## src/rtl/usb4_dec_pkg.sv

```systemverilog
// Shared encodings for the USB4 receive lane decoder: speed modes,
// sync header values, Gen4 block-type select and block sizing.
package usb4_dec_pkg;

    typedef enum logic [1:0] {
        GEN4     = 2'd0,
        GEN3     = 2'd1,
        GEN2     = 2'd2,
        GEN_RSVD = 2'd3
    } gen_speed_e;

    typedef enum logic {
        ST_IDLE   = 1'b0,
        ST_SERIAL = 1'b1
    } dec_state_e;

    localparam logic [1:0] SH2_DATA   = 2'b01;
    localparam logic [1:0] SH2_OS     = 2'b10;
    localparam logic [3:0] SH3_DATA   = 4'b0101;
    localparam logic [3:0] SH3_OS     = 4'b1010;
    localparam logic [3:0] D_SEL_DATA = 4'd8;

    // Widest lane slot (Gen3: 4-bit header over 128-bit payload).
    localparam int SLOT_W = 132;

    function automatic logic [4:0] bytes_per_block(input logic [1:0] gen);
        return (gen == GEN2) ? 5'd8 : 5'd16;
    endfunction

endpackage

```

## src/rtl/usb4_blk_pingpong.sv

```systemverilog
// Two-entry block buffer. The head entry is the block being serialised;
// a push and a pop in the same cycle leave occupancy unchanged.
module usb4_blk_pingpong #(
    parameter int W = 8
) (
    input  logic         enc_clk,
    input  logic         rst,
    input  logic         flush,
    input  logic         push,
    input  logic         pop,
    input  logic [W-1:0] din,
    output logic [W-1:0] dout,
    output logic [1:0]   count
);

    logic [W-1:0] mem [2];
    logic         rd_ptr;
    logic         wr_ptr;

    // Pointer and occupancy tracking; flush empties without touching data.
    always_ff @(posedge enc_clk) begin
        if (rst || flush) begin
            rd_ptr <= 1'b0;
            wr_ptr <= 1'b0;
            count  <= 2'd0;
        end else begin
            if (push) wr_ptr <= ~wr_ptr;
            if (pop)  rd_ptr <= ~rd_ptr;
            count <= count + {1'b0, push} - {1'b0, pop};
        end
    end

    // Block storage, written on push only.
    always_ff @(posedge enc_clk) begin
        if (push) mem[wr_ptr] <= din;
    end

    assign dout = mem[rd_ptr];

endmodule

```

## src/rtl/usb4_rx_lane_decoder.sv

```systemverilog
// USB4 receive lane decoder: sync header check, ping-pong buffering and
// byte serialisation of each lane's payload, with deskew enable.
//
// state     | meaning
// ST_IDLE   | buffer empty; an accepted good block emits byte 0 next cycle
// ST_SERIAL | emitting bytes of the head block, one per cycle
module usb4_rx_lane_decoder
    import usb4_dec_pkg::*;
#(
    parameter int NUM_LANES = 2,
    parameter int BLK_W     = 132,
    parameter int MAX_BYTES = 16
) (
    input  logic                       enc_clk,
    input  logic                       rst,
    input  logic                       enable_dec,
    input  logic [1:0]                 gen_speed,
    input  logic [3:0]                 d_sel,
    input  logic                       blk_valid,
    output logic                       blk_ready,
    input  logic [NUM_LANES*BLK_W-1:0] lane_rx_enc,
    output logic [NUM_LANES*8-1:0]     lane_rx,
    output logic                       byte_valid,
    output logic                       blk_start,
    output logic                       data_os,
    output logic                       sync_err,
    output logic                       enable_deskew
);

    localparam int PL_W   = MAX_BYTES * 8;
    localparam int PL_ALL = NUM_LANES * PL_W;
    localparam int PP_W   = PL_ALL + 1;

    logic                   en_eff;
    logic                   acc;
    logic                   push;
    logic                   pop;
    logic                   blk_good;
    logic                   blk_is_data;
    logic [NUM_LANES-1:0]   is_d;
    logic [NUM_LANES-1:0]   is_o;
    logic [PL_ALL-1:0]      payload_in;
    logic [PL_ALL-1:0]      head_payload;
    logic                   head_type;
    logic [NUM_LANES*8-1:0] first_bytes;
    logic [NUM_LANES*8-1:0] serial_bytes;
    logic [PP_W-1:0]        pp_dout;
    logic [1:0]             pp_count;
    logic [4:0]             idx;
    logic [4:0]             last_idx;
    dec_state_e             state;

    for (genvar g = 0; g < NUM_LANES; g++) begin : g_lane
        logic [SLOT_W-1:0] slot;
        assign slot = SLOT_W'(lane_rx_enc[g*BLK_W +: BLK_W]);
        assign payload_in[g*PL_W +: PL_W] = slot[PL_W-1:0];
        assign first_bytes[g*8 +: 8]      = slot[7:0];
        assign serial_bytes[g*8 +: 8]     = 8'(head_payload[g*PL_W +: PL_W] >> {idx, 3'b000});
        assign is_d[g] = (gen_speed == GEN2) ? (slot[65:64] == SH2_DATA) : (slot[131:128] == SH3_DATA);
        assign is_o[g] = (gen_speed == GEN2) ? (slot[65:64] == SH2_OS)   : (slot[131:128] == SH3_OS);
    end

    // Block classification; lanes must all carry a legal and identical type.
    always_comb begin
        blk_is_data = 1'b0;
        blk_good    = 1'b0;
        if (gen_speed == GEN4) begin
            blk_is_data = (d_sel == D_SEL_DATA);
            blk_good    = 1'b1;
        end else begin
            blk_is_data = |is_d;
            blk_good    = (&(is_d | is_o)) & ~((|is_d) & (|is_o));
        end
    end

    assign en_eff    = enable_dec & (gen_speed != GEN_RSVD);
    assign blk_ready = (pp_count < 2'd2) & en_eff & ~rst;
    assign acc       = blk_valid & blk_ready;
    assign push      = acc & blk_good;
    assign last_idx  = bytes_per_block(gen_speed) - 5'd1;
    assign pop       = en_eff & (state == ST_SERIAL) & (idx == last_idx);

    usb4_blk_pingpong #(
        .W (PP_W)
    ) u_pingpong (
        .enc_clk (enc_clk),
        .rst     (rst),
        .flush   (~en_eff),
        .push    (push),
        .pop     (pop),
        .din     ({blk_is_data, payload_in}),
        .dout    (pp_dout),
        .count   (pp_count)
    );

    assign head_type    = pp_dout[PP_W-1];
    assign head_payload = pp_dout[PL_ALL-1:0];

    // Serialiser FSM with registered byte, framing and deskew outputs.
    always_ff @(posedge enc_clk) begin
        if (rst) begin
            state         <= ST_IDLE;
            idx           <= 5'd0;
            lane_rx       <= '0;
            byte_valid    <= 1'b0;
            blk_start     <= 1'b0;
            data_os       <= 1'b0;
            sync_err      <= 1'b0;
            enable_deskew <= 1'b0;
        end else if (!en_eff) begin
            state         <= ST_IDLE;
            idx           <= 5'd0;
            byte_valid    <= 1'b0;
            blk_start     <= 1'b0;
            sync_err      <= 1'b0;
            enable_deskew <= 1'b0;
        end else begin
            sync_err <= acc & ~blk_good;
            case (state)
                ST_IDLE: begin
                    if (push) begin
                        lane_rx    <= first_bytes;
                        byte_valid <= 1'b1;
                        blk_start  <= 1'b1;
                        data_os    <= blk_is_data;
                        idx        <= 5'd1;
                        state      <= ST_SERIAL;
                    end else begin
                        byte_valid <= 1'b0;
                        blk_start  <= 1'b0;
                    end
                    // Gen4 deskew follows blk_start; Gen2/3 latches on first byte.
                    if (gen_speed == GEN4) enable_deskew <= push;
                    else if (push)         enable_deskew <= 1'b1;
                end
                ST_SERIAL: begin
                    lane_rx    <= serial_bytes;
                    byte_valid <= 1'b1;
                    blk_start  <= (idx == 5'd0);
                    if (idx == 5'd0) data_os <= head_type;
                    enable_deskew <= (gen_speed == GEN4) ? (idx == 5'd0) : 1'b1;
                    if (idx == last_idx) begin
                        idx <= 5'd0;
                        if (pp_count == 2'd1 && !push) state <= ST_IDLE;
                    end else begin
                        idx <= idx + 5'd1;
                    end
                end
                default: state <= ST_IDLE;
            endcase
        end
    end

endmodule

```

## config.mk

```make
export PLATFORM = ihp-sg13g2
export DESIGN_NAME = usb4_rx_lane_decoder
export DESIGN_NICKNAME = d
export VERILOG_FILES = /design/src/rtl/usb4_dec_pkg.sv /design/src/rtl/usb4_blk_pingpong.sv /design/src/rtl/usb4_rx_lane_decoder.sv
export SDC_FILE = /design/constraint.sdc
export NUM_CORES = 1
export LEC_CHECK = 0
export ABC_AREA = 1
export BUFFER_PORTS_ARGS = -buffer_cell sg13g2_buf_1
export CAP_MARGIN = 15
export CORE_AREA = 20 20 345 509
export DETAILED_ROUTE_END_ITERATION = 8
export DIE_AREA = 0 0 365 529
export PLACE_DENSITY = 0.58
export RECOVER_POWER = 100
export SETUP_SLACK_MARGIN = 0.5
export SLEW_MARGIN = 20
export SYNTH_ARGS = -nofsm -noshare
export SYNTH_HDL_FRONTEND = slang
export SYNTH_SLANG_ARGS = --single-unit
export TNS_END_PERCENT = 100
```

## constraint.sdc

```tcl
create_clock -name enc_clk -period 3.29 [get_ports enc_clk]
set_clock_uncertainty 0.1 [all_clocks]
set_input_delay 0.4935 -clock enc_clk [delete_from_list [all_inputs] [get_ports enc_clk]]
set_output_delay 0.4935 -clock enc_clk [all_outputs]
set_load 0.02 [all_outputs]
```

[Word level (Yosys, flattened, before mapping)]
Memory sizes are Yosys's and may differ from the RTL's. A register that Yosys moved wholly into a read port is not among the register bits.
Index checks and enable logic that the tools add are counted.
Cells by class
  div/mod/pow operators: 0
  reduce and logical (&&, ||, !) cells: 11
  add/sub/neg operators: 4
  multiplexer cells: 28
  bitwise gates (word level): 18
  order comparisons: 1
  shift operators: 2
  eq/ne operators: 16
  multipliers: 0
Operators by type and width (count)
  right shift 128 x 8 -> 8 bit: 2
  one-hot mux 16 bit (2 select lines): 1
  2-to-1 mux 1 bit: 17
  2-to-1 mux 16 bit: 1
  2-to-1 mux 5 bit: 3
  equality test 4 bit (second input constant): 3
  bitwise AND 1 bit: 10
  one-hot mux 1 bit (2 select lines): 5
  one-hot mux 5 bit (2 select lines): 1
  equality test 4 x 3 -> 1 bit (second input constant): 2
  inverter 1 bit: 7
  equality test 2 x 1 -> 1 bit (second input constant): 3
  equality test 2 bit (second input constant): 3
  OR reduction 2 bit: 3
  adder 5 x 1 -> 5 bit (second input constant): 1
  equality test 5 bit: 1
  logical NOT 5 bit: 1
  subtractor 5 x 1 -> 5 bit (second input constant): 1
  != test 2 bit (second input constant): 2
  AND reduction 2 bit: 2
  != test 3 bit (second input constant): 1
  AND reduction 3 bit: 1
  adder 2 x 1 -> 2 bit: 1
  logical NOT 2 bit: 1
  7 further kinds: 7
Storage, ports and cells
  bits of input ports: 274
  bits in writable memories: 514
  latch bits: 0
  ROM bits: 0
  memories: 1
  word-level logic and storage cells: 92
  register bits after elaboration: 31
Memory list
  u_pingpong.mem: depth 2, width 257, rd ports 1, clocked after memory_dff 1, write ports 1, RTL line usb4_blk_pingpong.sv:16  | logic [W-1:0] mem [2];

[Longest topological paths before layout]
Gate-level depths: netlist of the first run.
  depth in word-level cells: 13
  gate-level depth with buffers: 15

[Cells and area by module]
Synthesis of the first run repeated with hierarchy kept, for this count alone.
Second synthesis, totals
  cells, all modules: 2786
  area, all modules: 49073.7 sq um
By module, submodules not included
  usb4_blk_pingpong: area each 43115.6 sq um, times used 1, cells an instance 2236
  usb4_rx_lane_decoder: area each 5958.1 sq um, times used 1, cells an instance 550

[Worst setup path before layout of the first run]
No wires, ideal clock.
  kind: input port to flip-flop
  start: input gen_speed[0]
  end: memory u_pingpong.mem[0][0] (netlist bit)
  required time: 3.068 ns
  setup slack: 1.242 ns
  data arrival time: 1.826 ns
  cell stages on the path: 14
  cells stage by stage: buf_4 -> a21oi_2 -> inv_4 -> nor2_2 -> inv_8 -> nor2_2 -> and2_1 -> buf_8 -> nand2_2 -> nor2_2 -> buf_8 -> buf_16 -> buf_16 -> mux2_1
On the way
  elaborated cells on any way between the ends: 22
  those cells by class: 2 x eq/ne; 7 x mux; 9 x bitwise; 4 x reduce/logical
RTL lines
  from (decl): RTL line usb4_rx_lane_decoder.sv:17  | input logic [1:0] gen_speed,
  != test 2 bit: RTL line usb4_rx_lane_decoder.sv:76  | assign en_eff = enable_dec & (gen_speed != GEN_RSVD);
  bitwise AND 1 bit: RTL line usb4_rx_lane_decoder.sv:76
  bitwise AND 1 bit (2 in series): RTL line usb4_rx_lane_decoder.sv:77  | assign blk_ready = (pp_count < 2'd2) & en_eff & ~rst;
  named net blk_ready: RTL line usb4_rx_lane_decoder.sv:20  | output logic blk_ready,
  bitwise AND 1 bit: RTL line usb4_rx_lane_decoder.sv:78  | assign acc = blk_valid & blk_ready;
  bitwise AND 1 bit: RTL line usb4_rx_lane_decoder.sv:79  | assign push = acc & blk_good;
  2-to-1 mux 1 bit: RTL line usb4_blk_pingpong.sv:35  | if (push) mem[wr_ptr] <= din;
  2-to-1 mux 1 bit (not written as such): RTL line usb4_blk_pingpong.sv:35
  to (decl): RTL line usb4_blk_pingpong.sv:16
The timed path passes the listed nets, and every way through them passes these cells.

[Final worst setup path of the first run]
  start: input gen_speed[0]
  end: memory u_pingpong.mem[1][92] (netlist bit)
On the way
  cells in the longest elaborated chain, start to end: 10
  elaborated cells on any way between the ends: 22
  those cells by class: 2 x eq/ne; 7 x mux; 9 x bitwise; 4 x reduce/logical
Ends and longest elaborated chain
  equality test 2 bit: RTL line usb4_rx_lane_decoder.sv:59, usb4_rx_lane_decoder.sv:60
  2-to-1 mux 1 bit (on tied branches): RTL line usb4_rx_lane_decoder.sv:59, usb4_rx_lane_decoder.sv:60
  OR reduction 2 bit: RTL line usb4_rx_lane_decoder.sv:72  | blk_good = (&(is_d | is_o)) & ~((|is_d) & (|is_o));
  bitwise AND 1 bit: RTL line usb4_rx_lane_decoder.sv:72
  inverter 1 bit: RTL line usb4_rx_lane_decoder.sv:72
  bitwise AND 1 bit: RTL line usb4_rx_lane_decoder.sv:72
  2-to-1 mux 1 bit: RTL line usb4_rx_lane_decoder.sv:67  | if (gen_speed == GEN4) begin
  bitwise AND 1 bit *: RTL line usb4_rx_lane_decoder.sv:79
  2-to-1 mux 1 bit *: RTL line usb4_blk_pingpong.sv:35
  2-to-1 mux 1 bit (not written as such) *: RTL line usb4_blk_pingpong.sv:35
Mark *: on every way between the ends. The rest lies on a longest branch, timed or not.

==> results of run 1 <==
critical path: stages:
cell and delay [ns]:
buf_1 0.09, a21oi_1 0.29, inv_4 0.06, nor2_1 0.29, inv_8 0.07, nor2_1 0.10, and2_1 0.13, nand2_1 0.15
nor2b_1 0.26, buf_8 0.16, buf_1 0.15, buf_1 0.22, buf_1 0.21, mux2_1 0.19
worst max-delay path by stage:
stage | endpoint | cells after the start
final | u_pingpong.mem[1][92]$_DFFE_PP_ | 14
after global routing | u_pingpong.mem[1][92]$_DFFE_PP_ | 14
after CTS | lane_rx[2]$_SDFFE_PP0P_ | 13
after detailed placement | u_pingpong.mem[0][22]$_DFFE_PP_ | 13
after global placement | u_pingpong.mem[1][190]$_DFFE_PP_ | 13
after floorplan | u_pingpong.mem[0][0]$_DFFE_PP_ | 14
logic make-up (layout without fill, tap and decap cells):
| family | after synthesis | count (layout) | share of synthesized area [%] |
|---|---|---|---|
| compound gates | 331 | 331 | 6.93 |
| xor+xnor | 6 | 6 | 0.185 |
| buf+inv | 233 | 715 | 8.02 |
| flops | 546 | 546 | 56.9 |
| mux | 463 | 463 | 17.9 |
| other cells | 1 | 546 | 0.0154 |
| simple gates | 568 | 568 | 10.1 |
per-layer routing:
layer   share of wire, %  vias up  global-route usage (%)  routed length, um
Metal5             0.012        -                       0                 14
Metal4               2.0        2                   0.156               2220
Metal3                45      240                    12.4              51400
Metal2                53     8174                    18.5              60300
Metal1                 -     9543                       -                  -
power by group through the flow:
| stage | Clock (W) | Combinational, W | Sequential [W] |
|---|---|---|---|
| finish | 0.00646 | 0.000932 | 0.0103 |
| global route | 0.00677 | 0.00104 | 0.0104 |
| CTS | 0.00652 | 0.000934 | 0.0103 |
| detailed placement | 0 | 0.000927 | 0.0104 |
| global placement | 0 | 0.000913 | 0.0104 |
| floorplan | 0 | 0.000687 | 0.0103 |
state kept, by name, summed over array words and instances, names as in the netlist, named ones only:
register and count:
blk_start 1, idx 5, enable_deskew 1, u_pingpong.rd_ptr 1, u_pingpong.count 2, lane_rx 16
data_os 1, state 1, byte_valid 1, u_pingpong.wr_ptr 1, sync_err 1, u_pingpong.mem 514
per-stage QoR:
stage | std cells | hold WS (ns) | utilization (%) | worst slack (ns) | area, um^2
after floorplan | 2693 | 0.177 | - | 1.24 | 51000
after global placement | 3077 | 0.192 | 33.0 | 0.697 | 51700
after detailed placement | 3077 | 0.190 | 33.0 | 0.661 | 51700
after CTS | 3175 | 0.144 | 35.8 | 0.788 | 56200
after global routing | 3175 | 0.150 | 35.7 | 0.376 | 56100
final | 3175 | 0.196 | 35.7 | 0.544 | 56100
layout make-up:
cell class | instances | area share [%]
multi-input combinational | 1368 | 29.3
clock buffer | 98 | 7.92
tie | 546 | 7.06
sequential | 546 | 47.7
inverter | 73 | 0.750
timing repair buffer | 544 | 7.28
layout by cell type, fill, tap and decap left out, types with 4 or more instances in the layout:
cell type / instances
nand3_1: 175
buf_8: 7
nand2b_1: 6
tiehi: 546
a21oi_1: 123
xnor2_1: 5
nor3_1: 12
o21ai_1: 67
buf_16: 98
mux2_1: 463
nor2_1: 69
inv_1: 70
nor2b_2: 10
buf_1: 531
nor2b_1: 14
a22oi_1: 141
dfrbpq_1: 546
nand4_1: 35
buf_2: 4
nand2_1: 239
==> impl_metrics.ini, run 1 <==
[placed_design]
port_buffers = 295
gp_congestion = 0.520
place_hpwl_um = 92500

[pwr]
p_leak_nw = 6600
powerDensity_nw_per_um2 = 315
p_int_w = 0.0149
p_comb_share_pct = 5.3
clockPowerShare_pct = 36.5
p_switching_w = 0.00282
seq_power_share_pct = 58.2
vdd_drop_max_uv = 5750
totalPowerFinal_w = 0.0177
p_sw_share_pct = 16.0

[route]
vias = 18000
postRouteWirelength_um = 114000
vias_per_cell = 5.66
antenna_left = 0
wl_per_cell_um = 35.9
drt_iter0_drc = 754
drc = 0
firstDrtPassIters = 5

[outcome]
violations = max-fanout violations
outcome = finished with violations

[setup_path]
critPathLaunchType = primary input
crit_type = primary input to register
cp_max_fo = 8
crit_arrival_ns = 2.87
required_ns = 3.41
timing.rr.start = idx[1]$_SDFFE_PP0P_
rr_worst_depth = 11
r2r_slack_ns = 0.79
crit_start = gen_speed[0]
cp-end-kind = register
r2r_end = lane_rx[7]$_SDFFE_PP0P_

[cells_and_area]
layout-drive-gt1-share_pct = 3.97
register_area_um2 = 26700
n_antenna_cell = 0
nets = 3439
multi_input_area_um2 = 16500
area_growth_pct = 19.4
fillers = 9857

[grt]
antenna_found_initial = 1
grt-ovfl-total = 0
grt_max_degree = 17
grtUsageTotal_pct = 7.61
grt_pass1_vias = 19300
grt_pass1_wl_um = 160000

[synthesis]
synth_warnings = 1
ys_ff_latch = 546
synth_ff_type = dfrbpq_1
yosys-top-cells-area = dfrbpq_1 57%, mux2_1 18%, buf_16 4.6%
synth_cells = 2148
yosysSeqAreaShare_pct = 56.9
synth_area_per_cell_um2 = 21.9
synth.most_common_cell = dfrbpq_1
synth_top_area_share_pct = 56.9
syn_area_um2 = 47000
ys_types = 31
synth_common_cells = 546 x dfrbpq_1, 463 x mux2_1, 236 x nand2_1
synth_top_area_cell = dfrbpq_1

[floorplanning]
core_area_um2 = 157000
dieHeight_um = 529
io_pins = 296
core.rowCount = 128
die_area_um2 = 193000
nWellTaps = 0
start_util_pct = 29.9
die_w_um = 365

[cts]
clockBufferDepth = 3
cts_hold_buf = 0
clock-root-buffer = buf_16
postCtsResizedCells = 0
cts_made_buffers = 86
cts_tree = done
cts_htree_levels = 4
clkTransAtPathRegs_ns = 0.02
worstSkewPairLatency_ns = 0.34
cts_setup_buffers = 0
clkSinkCount = 546

[sta]
setup_viol = 0
grt_setup_unrepaired = no
fmax_ghz = 0.364
maxSlewViolCount = 0
tns_ns = 0
drv_fanout = 1
min_period_ns = 2.75
maxSlewHeadroom_pct = 73.1
tightestPinTransition_ns = 0.674
hold_violations = 0
period_share_pct = 83.5

[worst_hold_path]
whs_path_depth = 2
hold_path_class = register to register
holdPathEnd = u_pingpong.mem[1][16]$_DFFE_PP_
hold_start = u_pingpong.mem[1][16]$_DFFE_PP_

[run]
cap_violations = 0
No activity file was read; power rests on OpenSTA's default activity.
==> run 2: changes to the inputs <==
--- a/config.mk
+++ b/config.mk
@@ -11,7 +11,7 @@
 export CORE_AREA = 20 20 345 509
 export DETAILED_ROUTE_END_ITERATION = 8
 export DIE_AREA = 0 0 365 529
-export PLACE_DENSITY = 0.58
+export PLACE_DENSITY = 0.6
 export RECOVER_POWER = 100
 export SETUP_SLACK_MARGIN = 0.5
 export SLEW_MARGIN = 20
==> constraint.sdc (replaced) <==
create_clock -name enc_clk -period 2.28 [get_ports enc_clk]
set_clock_uncertainty 0.1 [all_clocks]
set_input_delay 0.342 -clock enc_clk [delete_from_list [all_inputs] [get_ports enc_clk]]
set_output_delay 0.342 -clock enc_clk [all_outputs]
set_load 0.02 [all_outputs]
==> impl_metrics.ini, run 2 (synthesis gave the netlist of run 1 again) <==
[worst_hold_path]
hold_start = lane_rx_enc[93]
hold_path_class = primary input to register

[cts]
clkTransAtPathRegs_ns = 0.02
cts_made_buffers = 86
cts_tree = done
cts_htree_levels = 4
clockBufferDepth = 3
worstSkewPairLatency_ns = 0.34
clock-root-buffer = buf_16
clkSinkCount = 546

[setup_path]
required_ns = 2.40
crit_type = primary input to register
cp_max_fo = 8
critPathLaunchType = primary input
rr_worst_depth = 10
timing.rr.start = idx[1]$_SDFFE_PP0P_
r2r_slack_ns = 0.33
crit_start = gen_speed[0]
crit_arrival_ns = 2.12
cp-endpoint = u_pingpong.mem[1][53]$_DFFE_PP_
cp-end-kind = register
r2r_end = u_pingpong.count[1]$_SDFF_PP0_

[cells_and_area]
final_cell_mix = 546 x tiehi, 544 x dfrbpq_1, 463 x mux2_1, 458 x buf_1, 233 x nand2_1
multi_input_area_um2 = 16500
area_growth_pct = 21.1
layoutNonFillerInstCount = 3204
register_area_um2 = 26800
n_antenna_cell = 0
final_common_cell = tiehi
fillers = 9824
largest_register = u_pingpong.mem
nets = 3468
largest_register_ffs = 514
final_area_um2 = 56900
top_regs = u_pingpong.mem x514, lane_rx x16, idx x5
layout-drive-gt1-share_pct = 7.71

[placed_design]
gp_congestion = 0.510
place_hpwl_um = 90500
pre_cts_ws_ns = 0.131
place_area_um2 = 52300
dp_cells = 3089
port_buffers = 295

[floorplanning]
core.rowCount = 128
die_area_um2 = 193000
start_util_pct = 29.9
dieHeight_um = 529
io_pins = 296
core_area_um2 = 157000
die_w_um = 365
nWellTaps = 0

[grt]
globalRoutemetal2Util_pct = 17.6
grtUsagemetal3_pct = 12.9
top_usage_layer = Metal2
antenna_found_initial = 5
grt_pass1_vias = 19400
grt_pass1_wl_um = 160000
grt-ovfl-total = 0
use_metal4_pct = 0.0260
grt_max_degree = 17
grtUsageTotal_pct = 7.55

[route]
antenna_left = 0
firstDrtPassIters = 5
vias = 17900
drt_iter0_drc = 874
postRouteWirelength_um = 113000
drc = 0
wl_per_cell_um = 35.1
vias_per_cell = 5.59

[pwr]
powerDensity_nw_per_um2 = 448
p_leak_nw = 6570
vdd_drop_max_uv = 10700

[sta]
setup_viol = 0
hold_slack_ns = 0.0783
tns_ns = 0
drv_fanout = 1
tightestPinTransition_ns = 0.406
fmax_ghz = 0.500
maxSlewViolCount = 0
maxSlewHeadroom_pct = 83.8
grt_setup_unrepaired = yes
period_share_pct = 87.7
hold_violations = 0
min_period_ns = 2.00
setup_ws_ns = 0.280

[outcome]
violations = max-fanout violations
outcome = finished with violations

[run]
cap_violations = 0
run 2: cell count changes in the layout (fill, tap and decap cells not counted), sizes merged:
cell and delta:
buf +24, dlygate4sd3 +5
run 2: worst max-delay path, cell delays in order:
cell     delay, ns
buf_1         0.09
a21oi_1       0.20
inv_4         0.05
nor2_2        0.13
inv_8         0.05
nor2_2        0.06
and2_1        0.12
nand2_1       0.17
nor2b_2       0.14
buf_8         0.13
buf_1         0.22
buf_2         0.22
mux2_1        0.19
run 2: metrics by stage:
| step | utilization (%) | power, W |
|---|---|---|
| final | 36.3 | 0.0255 |
| after CTS | 36.2 | 0.0256 |
| after global placement | 33.3 | 0.0163 |
| after floorplan | - | 0.0158 |
| after detailed placement | 33.3 | 0.0163 |
| after global routing | 36.3 | 0.0262 |
run 2: cell type report:
class,count,area share (%)
Sequential cell,546,47.0
Inverter,73,0.755
Multi-Input combinational cell,1368,29.0
Tie cell,546,6.96
Clock buffer,98,7.81
Timing Repair Buffer,573,8.45
run 2: metal layers:
metal / part of all wire, % / up-vias / wire, um
Metal5: 0.070 / - / 79
Metal4: 1.4 / 10 / 1580
Metal3: 47 / 238 / 53200
Metal2: 51 / 8082 / 57600
Metal1: - / 9591 / -
run 2: repair_timing:
item	CTS	global route
endpoints found under the setup margin	21	65
pin swaps	4	14
hold buffers	1	4
gates resized for setup	32	43
setup buffers	1	11
hold endpoints to repair	1	5
run 2: worst min path at each step:
stage               depth (start not counted)                               end  slack, ns
finish                                      3   u_pingpong.mem[1][93]$_DFFE_PP_       0.08
global route                                2  u_pingpong.mem[1][109]$_DFFE_PP_      0.004
CTS                                         2  u_pingpong.mem[0][161]$_DFFE_PP_      0.002
detailed placement                          2   u_pingpong.mem[1][93]$_DFFE_PP_       0.19
global placement                            2  u_pingpong.mem[0][116]$_DFFE_PP_       0.19
floorplan                                   2   u_pingpong.mem[1][93]$_DFFE_PP_       0.18
run 2: report_power, final:
group	internal [W]	total [W]	switching, W
Combinational	0.000759	0.00134	0.000583
Clock	0.00623	0.00929	0.00305
Sequential	0.0145	0.0149	0.000394
==> run 3: changes to the inputs <==
--- a/config.mk
+++ b/config.mk
@@ -6,12 +6,12 @@
 export NUM_CORES = 1
 export LEC_CHECK = 0
 export ABC_AREA = 1
-export BUFFER_PORTS_ARGS = -buffer_cell sg13g2_buf_1
 export CAP_MARGIN = 15
 export CORE_AREA = 20 20 345 509
 export DETAILED_ROUTE_END_ITERATION = 8
 export DIE_AREA = 0 0 365 529
-export PLACE_DENSITY = 0.6
+export DONT_BUFFER_PORTS = 1
+export PLACE_DENSITY = 0.57
 export RECOVER_POWER = 100
 export SETUP_SLACK_MARGIN = 0.5
 export SLEW_MARGIN = 20
==> impl_metrics.ini, run 3 (synthesis gave the netlist of run 1 again) <==
[floorplanning]
dieHeight_um = 529
start_util_pct = 29.9
io_pins = 296
core.rowCount = 128
die_w_um = 365
die_area_um2 = 193000
nWellTaps = 0
core_area_um2 = 157000

[route]
firstDrtPassIters = 5
antenna_left = 0
postRouteWirelength_um = 115000
drc = 0
vias_per_cell = 5.72
vias = 18100
wl_per_cell_um = 36.3
drt_iter0_drc = 774

[worst_hold_path]
hold_path_class = primary input to register
hold_start = lane_rx_enc[7]

[run]
cap_violations = 0

[setup_path]
cp-end-kind = register
crit_start = enable_dec
cp_max_fo = 8
crit_arrival_ns = 2.18
required_ns = 2.42
r2r_slack_ns = 0.47
timing.rr.start = idx[3]$_SDFFE_PP0P_
crit_type = primary input to register
critPathLaunchType = primary input

[sta]
maxSlewViolCount = 0
period_share_pct = 89.6
drv_fanout = 1
grt_setup_unrepaired = yes
tightestPinTransition_ns = 0.356
fmax_ghz = 0.490
min_period_ns = 2.04
hold_violations = 0
setup_viol = 0
maxSlewHeadroom_pct = 85.8
tns_ns = 0

[cells_and_area]
layout-drive-gt1-share_pct = 7.24
largest_register = u_pingpong.mem
area_growth_pct = 25.4
final_common_cell = tiehi
top_regs = u_pingpong.mem x514, lane_rx x16, idx x5
final_cell_mix = 546 x tiehi, 543 x dfrbpq_1, 463 x mux2_1, 259 x dlygate4sd3_1, 230 x nand2_1
nets = 3427
largest_register_ffs = 514
n_antenna_cell = 0
final_area_um2 = 59000

[grt]
grtUsageTotal_pct = 7.71
antenna_found_initial = 6
grt-ovfl-total = 0
grt_pass1_wl_um = 162000
grt_max_degree = 17
grt_pass1_vias = 19300

[cts]
clkTransAtPathRegs_ns = 0.02
clockBufferDepth = 3
cts_tree = done
clock-root-buffer = buf_16
cts_htree_levels = 4
clkSinkCount = 546
cts_made_buffers = 86
worstSkewPairLatency_ns = 0.35

[outcome]
violations = max-fanout violations
outcome = finished with violations

[pwr]
clockPowerShare_pct = 36.2
p_int_w = 0.0216
vdd_drop_max_uv = 8920
powerDensity_nw_per_um2 = 436
seq_power_share_pct = 57.9
p_switching_w = 0.00407
p_comb_share_pct = 5.9
p_leak_nw = 6530
p_sw_share_pct = 15.8

[placed_design]
place_area_um2 = 50300
port_buffers = 0
place_hpwl_um = 90800
gp_congestion = 0.511
run 3: what timing repair did:
action,4_1_cts,5_1_grt
setup buffers,0,5
pin swaps,4,12
endpoints found under the setup margin,23,27
hold endpoints to repair,514,2
gates resized for setup,21,40
hold buffers,257,2
run 3: worst paths after layout:
kind,endpoint,depth (start not counted)
setup / recovery,u_pingpong.mem[0][132]$_DFFE_PP_,13
hold / removal,lane_rx[7]$_SDFFE_PP0P_,2
setup reg to reg,data_os$_SDFFE_PP0P_,7
hold reg to reg,u_pingpong.mem[0][116]$_DFFE_PP_,2
run 3: metal layers:
| metal | global-route usage (%) | vias up | wire length [um] |
|---|---|---|---|
| Metal5 | 0 | - | 105 |
| Metal4 | 0 | 16 | 1620 |
| Metal3 | 12.9 | 264 | 53400 |
| Metal2 | 18.4 | 8285 | 59900 |
| Metal1 | - | 9515 | - |
run 3: worst max-delay path: stages:
cell and delay [ns]:
inv_1 0.02, a21oi_1 0.21, inv_4 0.06, nor2_1 0.20, inv_8 0.05, nor2_1 0.08, and2_1 0.13, nand2_2 0.13
nor2_1 0.19, buf_8 0.16, buf_1 0.12, buf_1 0.25, mux2_1 0.22
run 3: power by group through the flow:
| stage | sequential (W) | clock (W) | combinational [W] |
|---|---|---|---|
| after floorplan | 0.0148 | 0 | 0.000999 |
| after global placement | 0.0150 | 0 | 0.00112 |
| after detailed placement | 0.0150 | 0 | 0.00114 |
| after CTS | 0.0149 | 0.00941 | 0.00152 |
| after global routing | 0.0150 | 0.00979 | 0.00169 |
| final | 0.0149 | 0.00931 | 0.00152 |
run 3: layout make-up:
class	count	area, um^2
multi-input cells	1368	16500
repair buffers	532	6840
tie cells	546	3960
inverters	73	425
fillers	9634	98000
flip-flops and latches	546	26800
clock buffers	98	4450
run 3: through the flow:
step                util [%]  worst slack, ns  power, W  std cells  hold slack [ns]
floorplan                  -            0.388    0.0158       2693            0.176
global placement        32.0            0.254    0.0161       2798            0.189
detailed placement      32.0           0.0409    0.0161       2801            0.193
CTS                     37.6            0.463    0.0258       3156          0.00844
global route            37.6            0.242    0.0264       3163          0.00465
finish                  37.6            0.238    0.0257       3163           0.0691
